==> config.mk <==
export PLATFORM = ihp-sg13g2
export DESIGN_NAME = lpt_update_sched
export DESIGN_NICKNAME = d
export VERILOG_FILES = /design/src/rtl/lpt_update_sched.sv
export SDC_FILE = /design/constraint.sdc
export NUM_CORES = 1
export LEC_CHECK = 0
export BUFFER_PORTS_ARGS = -buffer_cell sg13g2_buf_1
export CORE_ASPECT_RATIO = 1.75
export CORE_MARGIN = 22
export CORE_UTILIZATION = 45
export DETAILED_ROUTE_END_ITERATION = 8
export PLACE_DENSITY = 0.68
export SLEW_MARGIN = 20
export SYNTH_ARGS = -nofsm -noshare
export SYNTH_HDL_FRONTEND = slang
export SYNTH_SLANG_ARGS = --single-unit
==> constraint.sdc <==
create_clock -name clk -period 2.15 [get_ports clk]
set_input_delay 0.43 -clock clk [delete_from_list [all_inputs] [get_ports clk]]
set_output_delay 0.43 -clock clk [all_outputs]
set_load 0.05 [all_outputs]
==> src/rtl/lpt_update_sched.sv <==
// Shares the single LPT address port between fetch lookups and buffered
// branch-resolution updates. Lookups win unless an update must be forced.
module lpt_update_sched #(
    parameter int unsigned DEPTH      = 4,
    parameter int unsigned ADDR_W     = 5,
    parameter int unsigned STARVE_LIM = 8
) (
    input  logic              clk,
    input  logic              rst,
    input  logic              lkp_valid,
    input  logic [ADDR_W-1:0] lkp_addr,
    output logic              lkp_stall,
    output logic              pred_valid,
    output logic              pred_out,
    input  logic              res_valid,
    input  logic [ADDR_W-1:0] res_addr,
    input  logic              res_taken,
    output logic              res_ready,
    input  logic              drain_req,
    output logic              drain_done,
    output logic [ADDR_W-1:0] tbl_addr,
    output logic              tbl_upd,
    output logic              tbl_result,
    input  logic              tbl_pred
);

    localparam int unsigned PTR_W = (DEPTH > 1) ? $clog2(DEPTH) : 1;
    localparam int unsigned CNT_W = $clog2(DEPTH + 1);
    localparam int unsigned AGE_W = $clog2(STARVE_LIM + 1);

    typedef enum logic {StNormal, StDrain} state_e;

    state_e             state_q, state_d;
    logic [PTR_W-1:0]   head_q, head_d;
    logic [PTR_W-1:0]   tail_q, tail_d;
    logic [CNT_W-1:0]   count_q, count_d;
    logic [AGE_W-1:0]   age_q, age_d;
    logic [CNT_W-1:0]   flush_q, flush_d;
    logic               done_q, done_d;
    logic [ADDR_W-1:0]  mem_addr_q [DEPTH];
    logic [ADDR_W-1:0]  mem_addr_d [DEPTH];
    logic               mem_taken_q [DEPTH];
    logic               mem_taken_d [DEPTH];

    logic hazard;
    logic force_upd;
    logic push;
    logic pop;
    logic drain_last;
    logic [PTR_W-1:0] slot_off;

    // Lookup hazard: the requested index matches any occupied FIFO slot.
    always_comb begin
        hazard   = 1'b0;
        slot_off = '0;
        for (int unsigned i = 0; i < DEPTH; i++) begin
            slot_off = PTR_W'(i) - head_q;
            if (lkp_valid && (mem_addr_q[i] == lkp_addr) && (CNT_W'(slot_off) < count_q)) begin
                hazard = 1'b1;
            end
        end
    end

    // Port grant and lookup-side outputs.
    always_comb begin
        // flush_q keeps updates flowing after a full FIFO so the stall stays DEPTH cycles.
        force_upd  = (count_q != '0) &&
                     ((state_q == StDrain) || (count_q == CNT_W'(DEPTH)) ||
                      (age_q >= AGE_W'(STARVE_LIM)) || (flush_q != '0) || hazard);
        tbl_upd    = force_upd || ((count_q != '0) && !lkp_valid);
        tbl_addr   = tbl_upd ? mem_addr_q[head_q] : lkp_addr;
        tbl_result = tbl_upd ? mem_taken_q[head_q] : 1'b0;
        pred_valid = lkp_valid && !tbl_upd;
        pred_out   = pred_valid ? tbl_pred : 1'b0;
        lkp_stall  = lkp_valid && tbl_upd;
        res_ready  = (count_q < CNT_W'(DEPTH)) && (state_q == StNormal);
        push       = res_valid && res_ready;
        pop        = tbl_upd;
        drain_last = (state_q == StDrain) && pop && (count_q == CNT_W'(1));
        drain_done = done_q || drain_last;
    end

    // FIFO pointers, occupancy, head age and full-flush countdown.
    always_comb begin
        head_d      = pop ? head_q + PTR_W'(1) : head_q;
        tail_d      = push ? tail_q + PTR_W'(1) : tail_q;
        count_d     = count_q + CNT_W'(push) - CNT_W'(pop);
        mem_addr_d  = mem_addr_q;
        mem_taken_d = mem_taken_q;
        if (push) begin
            mem_addr_d[tail_q]  = res_addr;
            mem_taken_d[tail_q] = res_taken;
        end
        age_d = age_q;
        if (pop || (count_q == '0)) begin
            age_d = '0;
        end else if (age_q < AGE_W'(STARVE_LIM)) begin
            age_d = age_q + AGE_W'(1);
        end
        flush_d = flush_q;
        if (pop && (count_q == CNT_W'(DEPTH))) begin
            flush_d = CNT_W'(DEPTH - 1);
        end else if (pop && (flush_q != '0)) begin
            flush_d = flush_q - CNT_W'(1);
        end
        if (count_d == '0) begin
            flush_d = '0;
        end
    end

    // Drain state machine; an empty drain completes on the following cycle.
    always_comb begin
        state_d = state_q;
        done_d  = 1'b0;
        unique case (state_q)
            StNormal: begin
                if (drain_req) begin
                    if (count_d == '0) begin
                        done_d = 1'b1;
                    end else begin
                        state_d = StDrain;
                    end
                end
            end
            StDrain: begin
                if (drain_last) begin
                    state_d = StNormal;
                end
            end
            default: state_d = StNormal;
        endcase
    end

    // Control state registers.
    always_ff @(posedge clk) begin
        if (rst) begin
            state_q <= StNormal;
            head_q  <= '0;
            tail_q  <= '0;
            count_q <= '0;
            age_q   <= '0;
            flush_q <= '0;
            done_q  <= 1'b0;
        end else begin
            state_q <= state_d;
            head_q  <= head_d;
            tail_q  <= tail_d;
            count_q <= count_d;
            age_q   <= age_d;
            flush_q <= flush_d;
            done_q  <= done_d;
        end
    end

    // FIFO payload storage; contents are only meaningful below count_q.
    always_ff @(posedge clk) begin
        mem_addr_q  <= mem_addr_d;
        mem_taken_q <= mem_taken_d;
    end

endmodule

==> results of run 1 <==
[routing by layer]
layer / wire length (um) / up-vias
Metal1: - / 962
Metal2: 4830 / 814
Metal3: 2780 / 37
Metal4: 197 / 0
Metal5: 0 / -
[state kept, by name, summed over array words and instances (netlist names)]
register,count
age_q,4
count_q,3
done_q,1
flush_q,3
head_q,2
mem_addr_q,20
mem_taken_q,4
state_q,1
tail_q,2
[cells by family (layout without fill, tap and decap cells)]
group,after synthesis,in the layout,share of synthesized area [%]
AOI/OAI and AO/OA,32,32,7.59
xor gates and xnor gates,29,29,9.72
buffers and inverters,22,65,4.95
DFF,40,40,45.3
muxes,36,36,17.9
other,1,40,0.168
and+or+nand+nor,68,68,14.5
[power breakdown]
group | switching (mW) | total [mW] | internal [mW]
registers | 0.152 | 1.50 | 1.35
clock network | 0.165 | 0.319 | 0.153
logic | 0.426 | 0.909 | 0.483
total | 0.743 | 2.73 | 1.99
[worst reg2reg max path: stages, from the launching register on]
cell and delay (ns):
dfrbpq_1 0.23, buf_2 0.13, a21oi_1 0.08, a221oi_1 0.08, a221oi_1 0.15, o21ai_1 0.09, buf_1 0.15, or2_1 0.18
nor3_1 0.18, and2_1 0.12
[per-stage QoR]
step | std cells | total power [mW] | utilization [%] | hold WS (ns)
floorplan | 267 | 2.13 | - | 0.281
global placement | 296 | 2.39 | 51.8 | 0.308
global route | 310 | 2.87 | 53.9 | 0.334
CTS | 305 | 2.73 | 53.2 | 0.325
detailed placement | 296 | 2.41 | 51.8 | 0.311
finish | 310 | 2.73 | 53.9 | 0.318
[how the worst max path moves through the flow]
stage | end
floorplan | pred_out
global placement | tbl_addr[2]
detailed placement | pred_out
CTS | pred_out
global route | tbl_addr[0]
finish | tbl_result
[cell type report]
| cell class | count | area (sq um) | area share, % |
|---|---|---|---|
| multi-input combinational | 165 | 2160 | 42.2 |
| sequential | 40 | 1970 | 38.4 |
| timing repair buffer | 47 | 523 | 10.2 |
| tie | 40 | 290 | 5.67 |
| clock buffer | 9 | 131 | 2.55 |
| inverter | 9 | 50.8 | 0.993 |
[placed cells by master (no fill, tap or decap), types with 6 or more instances in the layout]
cell and count:
nor2_1 15, buf_2 10, and2_1 7, a21oi_1 11, tiehi 40, xor2_1 12, mux2_1 30, buf_8 10
buf_1 27, xnor2_1 17, nand2_1 10, buf_4 9, mux4_1 6, o21ai_1 13, inv_1 8, dfrbpq_1 37
nand3_1 6, nor3_1 6
[what timing repair did]
| item | CTS | global route |
|---|---|---|
| gates resized for setup | 0 | 13 |
| setup endpoints to repair | 0 | 9 |
| setup buffers | 0 | 5 |
==> flow_metrics.py, run 1 <==
metrics = {
    "critical_path": {
        "r2r_slack_ns": 0.65,
        "cp_common_cell": "buf_1",
        "crit_path_end_kind": "primary output",
        "crit_required_ns": 1.72,
        "reg2reg_from": "count_q[2]",
        "cp-startpoint": "lkp_addr[4]",
        "cp_top_family": "buffers and inverters",
        "critPathLaunchType": "primary input",
        "r2r_end": "age_q[3]",
        "cp_cell_sequence": "buf_1, buf_1, xor2_1, nor3_1, nand3_1, o21ai_1, o21ai_1, buf_2, buf_1, nor2b_1, buf_8",
        "cpPeakStageDelay_ns": 0.13,
        "cpMaxStageDelayCell": "o21ai_1",
        "r2r_cells": 9,
        "path_class": "in -> out",
        "path_depth": 11,
        "worstPathMaxFanout": 5,
        "worst_ep_arrival_time_ns": 1.63,
        "cp.buffers_inverters": 5,
    },
    "power_and_ir_drop": {
        "leakage_nw": 299,
        "ir_drop_uv": 4830,
        "cellPowerDensity_nw_per_um2": 534,
    },
    "floorplanning": {
        "nWellTaps": 0,
        "core_area_sq_um": 9500,
        "initial_utilization_pct": 45.6,
        "die_h_um": 174,
        "rows": 34,
        "dieArea_sq_um": 20500,
        "die_w_um": 118,
        "ioPinCount": 29,
    },
    "min_path": {
        "hp-class": "reg -> reg",
        "min_to": "flush_q[2]",
        "hold_start": "flush_q[2]",
        "hold_depth": 2,
    },
    "place": {
        "dp_slack_ns": 0.0313,
        "place_hpwl_um": 6250,
        "place.gp.congestion": 0.518,
        "io_buffer_count": 28,
        "postPlaceCellArea_sq_um": 4920,
    },
    "layout": {
        "final_cell_area_sq_um": 5120,
        "fillers": 544,
        "areaGrowthSynthToFinish_pct": 18.2,
        "post_route_cells_drive_above_1_share_pct": 12.6,
        "antenna_cells": 0,
        "nNetsFinal": 329,
    },
    "global_routing": {
        "antenna_found_initial": 0,
        "grtUsagemetal2_pct": 16.6,
        "grt_max_degree": 9,
        "busiest_layer": "Metal2",
        "grt_use_total_pct": 5.61,
        "grt_pass1_wl_um": 12300,
        "overflow": 0,
        "use_metal3_pct": 7.00,
        "metal4_usage_pct": 0,
        "grt_pass1_vias": 1872,
    },
    "run_status": {
        "status": "completed",
    },
    "sta": {
        "slew_violations": 0,
        "rsz0062_at_grt": "no",
        "max_freq_mhz": 485,
        "setup_viol": 0,
        "setup_tns_ns": 0,
        "skew_ns": 0.00515,
        "period_share_pct": 95.8,
        "min_period_ns": 2.06,
        "drv_fanout": 0,
        "worst_pin_slew_ns": 0.460,
        "slew_headroom_pct": 81.7,
        "worst_slack_ns": 0.0895,
        "hold_viol": 0,
    },
    "clocking": {
        "clkTransAtPathRegs_ns": 0.04,
        "cts_sinks": 40,
        "clk_latency_ns": 0.23,
        "clock-root-buffer": "buf_4",
        "numCtsBuffers": 9,
        "cts_tree": "built",
        "htreeDepth": 3,
        "clock_path_buffers": 2,
        "hold_buffers": 0,
    },
    "detailed_routing": {
        "drt_iter0_markers": 92,
        "wirelength_um": 7810,
        "routedWlPerCell_um": 25.2,
        "vias_per_cell": 5.85,
        "ant_nets": 0,
        "drt_first_pass_iters": 4,
        "vias": 1813,
        "drcViolationCount": 0,
    },
    "synthesis": {
        "synth_warnings": 1,
        "yosys.cell_count.top_type": "dfrbpq_1",
        "seq_area_frac_synth_pct": 45.3,
        "synth.avg_cell_area_sq_um": 19.0,
        "syn_area_sq_um": 4330,
        "ys.flop_type": "dfrbpq_1",
        "syn_inst": 228,
        "synth_top_cell_by_area": "dfrbpq_1",
        "synth_cell_types": 32,
        "synth-seq-cells": 40,
        "synth_top_area_share_pct": 45.3,
        "synthTopCellsByCount": "40 x dfrbpq_1, 30 x mux2_1, 17 x xnor2_1",
        "synth.area.top_cells": "dfrbpq_1 45%, mux2_1 13%, xnor2_1 5.7%",
    },
    "flow_run": {
        "drv_cap": 0,
    },
}
Power figures use the tool's default switching activity.
==> inputs of run 2 (changes only) <==
--- a/config.mk
+++ b/config.mk
@@ -6,11 +6,14 @@
 export NUM_CORES = 1
 export LEC_CHECK = 0
 export BUFFER_PORTS_ARGS = -buffer_cell sg13g2_buf_1
+export CELL_PAD_IN_SITES_DETAIL_PLACEMENT = 0
+export CELL_PAD_IN_SITES_GLOBAL_PLACEMENT = 1
 export CORE_ASPECT_RATIO = 1.75
 export CORE_MARGIN = 22
 export CORE_UTILIZATION = 45
 export DETAILED_ROUTE_END_ITERATION = 8
-export PLACE_DENSITY = 0.68
+export GPL_ROUTABILITY_DRIVEN = 0
+export PLACE_DENSITY = 0.74
 export SLEW_MARGIN = 20
 export SYNTH_ARGS = -nofsm -noshare
 export SYNTH_HDL_FRONTEND = slang
==> run 2 against run 1 <==
- flip-flop and latch count unchanged
- sequential share of layout area increased by 0.32 points
- register-to-register slack got worse by 0.04 ns
==> flow_metrics.py, run 2 (synthesis gave the netlist of run 1 again) <==
metrics = {
    "run_status": {
        "status": "completed",
    },
    "global_routing": {
        "overflow": 0,
        "grt_max_degree": 9,
        "antenna_found_initial": 0,
        "grt_use_total_pct": 5.71,
        "grt_pass1_vias": 1825,
        "grt_pass1_wl_um": 12400,
    },
    "layout": {
        "final_cell_area_sq_um": 5070,
        "seq_area_sq_um": 1960,
        "multiInputGateArea_sq_um": 2150,
        "antenna_cells": 0,
        "post_route_cells_drive_above_1_share_pct": 10.1,
        "final_cell_mix": "40 x tiehi, 38 x dfrbpq_1, 30 x mux2_1",
        "areaGrowthSynthToFinish_pct": 17.1,
        "fillers": 552,
        "nNetsFinal": 325,
        "finalNonFillerCells": 306,
        "reg_top3": "mem_addr_q (20), age_q (4), mem_taken_q (4)",
        "top_register": "mem_addr_q",
        "largest_register_ffs": 20,
        "final_common_cell": "tiehi",
    },
    "critical_path": {
        "reg2reg_from": "count_q[2]",
        "crit_required_ns": 1.72,
        "r2r_end": "age_q[3]",
        "r2r_cells": 9,
        "worst_ep_arrival_time_ns": 1.65,
        "worstPathMaxFanout": 5,
        "crit_path_end_kind": "primary output",
        "path_class": "in -> out",
        "r2r_slack_ns": 0.61,
        "critPathLaunchType": "primary input",
    },
    "clocking": {
        "cts_tree": "built",
        "clkTransAtPathRegs_ns": 0.04,
        "clock-root-buffer": "buf_4",
        "clk_latency_ns": 0.23,
        "numCtsBuffers": 9,
        "clock_path_buffers": 2,
        "cts_setup_buffers": 0,
        "htreeDepth": 3,
        "cts_sinks": 40,
    },
    "detailed_routing": {
        "ant_nets": 0,
        "routedWlPerCell_um": 26.0,
        "drt_iter0_markers": 90,
        "wirelength_um": 7970,
        "drt_first_pass_iters": 4,
        "drcViolationCount": 0,
        "vias_per_cell": 5.82,
        "vias": 1780,
    },
    "power_and_ir_drop": {
        "leakage_nw": 300,
        "ir_drop_uv": 5450,
        "cellPowerDensity_nw_per_um2": 538,
    },
    "sta": {
        "setup_tns_ns": 0,
        "max_freq_mhz": 481,
        "skew_ns": 0.00645,
        "slew_violations": 0,
        "slew_headroom_pct": 81.8,
        "worst_pin_slew_ns": 0.456,
        "hold_viol": 0,
        "min_period_ns": 2.08,
        "period_share_pct": 96.6,
        "worst_slack_ns": 0.0724,
        "setup_viol": 0,
        "rsz0062_at_grt": "no",
        "drv_fanout": 0,
    },
    "floorplanning": {
        "nWellTaps": 0,
        "rows": 34,
        "die_h_um": 174,
        "dieArea_sq_um": 20500,
        "core_area_sq_um": 9500,
        "ioPinCount": 29,
        "initial_utilization_pct": 45.6,
        "die_w_um": 118,
    },
    "place": {
        "dp.cells": 298,
        "dp_slack_ns": 0.0768,
        "io_buffer_count": 28,
        "place_hpwl_um": 6380,
        "postPlaceCellArea_sq_um": 4940,
    },
    "flow_run": {
        "drv_cap": 0,
    },
    "min_path": {
        "hold_depth": 1,
        "min_to": "mem_taken_q[3]",
        "hp-class": "reg -> reg",
        "hold_start": "mem_taken_q[3]",
    },
}
-- run 2: report_power, final --
| group | total [mW] | switching (mW) | internal (mW) |
|---|---|---|---|
| combinational | 0.900 | 0.426 | 0.474 |
| clock | 0.323 | 0.169 | 0.153 |
| sequential | 1.50 | 0.154 | 1.35 |
| total | 2.73 | 0.749 | 1.98 |
-- run 2: how the worst max path moves through the flow --
stage | slack [ns] | from | end | depth (start not counted)
CTS | 0.05 | count_q[1] | pred_out | 9
floorplan | 0.07 | lkp_addr[0] | pred_out | 8
global route | 0.004 | count_q[0] | pred_out | 9
global placement | 0.09 | lkp_addr[2] | pred_out | 11
finish | 0.07 | lkp_addr[3] | pred_out | 10
detailed placement | 0.08 | lkp_addr[2] | pred_out | 11
-- run 2: area by class of cell --
type	count	area share, %
Tie cell	40	5.72
Multi-Input combinational cell	165	42.4
Sequential cell	40	38.7
Timing Repair Buffer	43	9.62
Inverter	9	1.00
Clock buffer	9	2.58
-- run 2: routing by layer --
layer	vias up	track usage (%)	share of wire, %	wire, um
Metal4	0	0.208	2.9	233
Metal2	797	16.6	61	4900
Metal5	-	0	0	0
Metal1	951	-	-	-
Metal3	32	7.19	36	2840
-- run 2: worst max-delay path, stage by stage --
cell and delay (ns):
buf_1 0.14, xor2_1 0.16, a221oi_1 0.07, a221oi_1 0.15, o21ai_1 0.09, o21ai_1 0.14
buf_2 0.14, and2_1 0.12, and2_1 0.11, buf_8 0.09
-- run 2: metrics by stage --
stage          util [%]  power [mW]  hold WS, ns
2_1_floorplan         -        2.13        0.281
3_3_place_gp       52.0        2.42        0.310
3_5_place_dp       52.0        2.42        0.311
4_1_cts            53.4        2.75        0.325
5_1_grt            53.4        2.86        0.341
6_report           53.4        2.73        0.324
-- run 2: repair_timing --
item                                   4_1_cts  5_1_grt
endpoints found under the hold margin        0        0
setup endpoints to repair                    0        6
gates resized for setup                      0        4
hold buffers                                 0        0
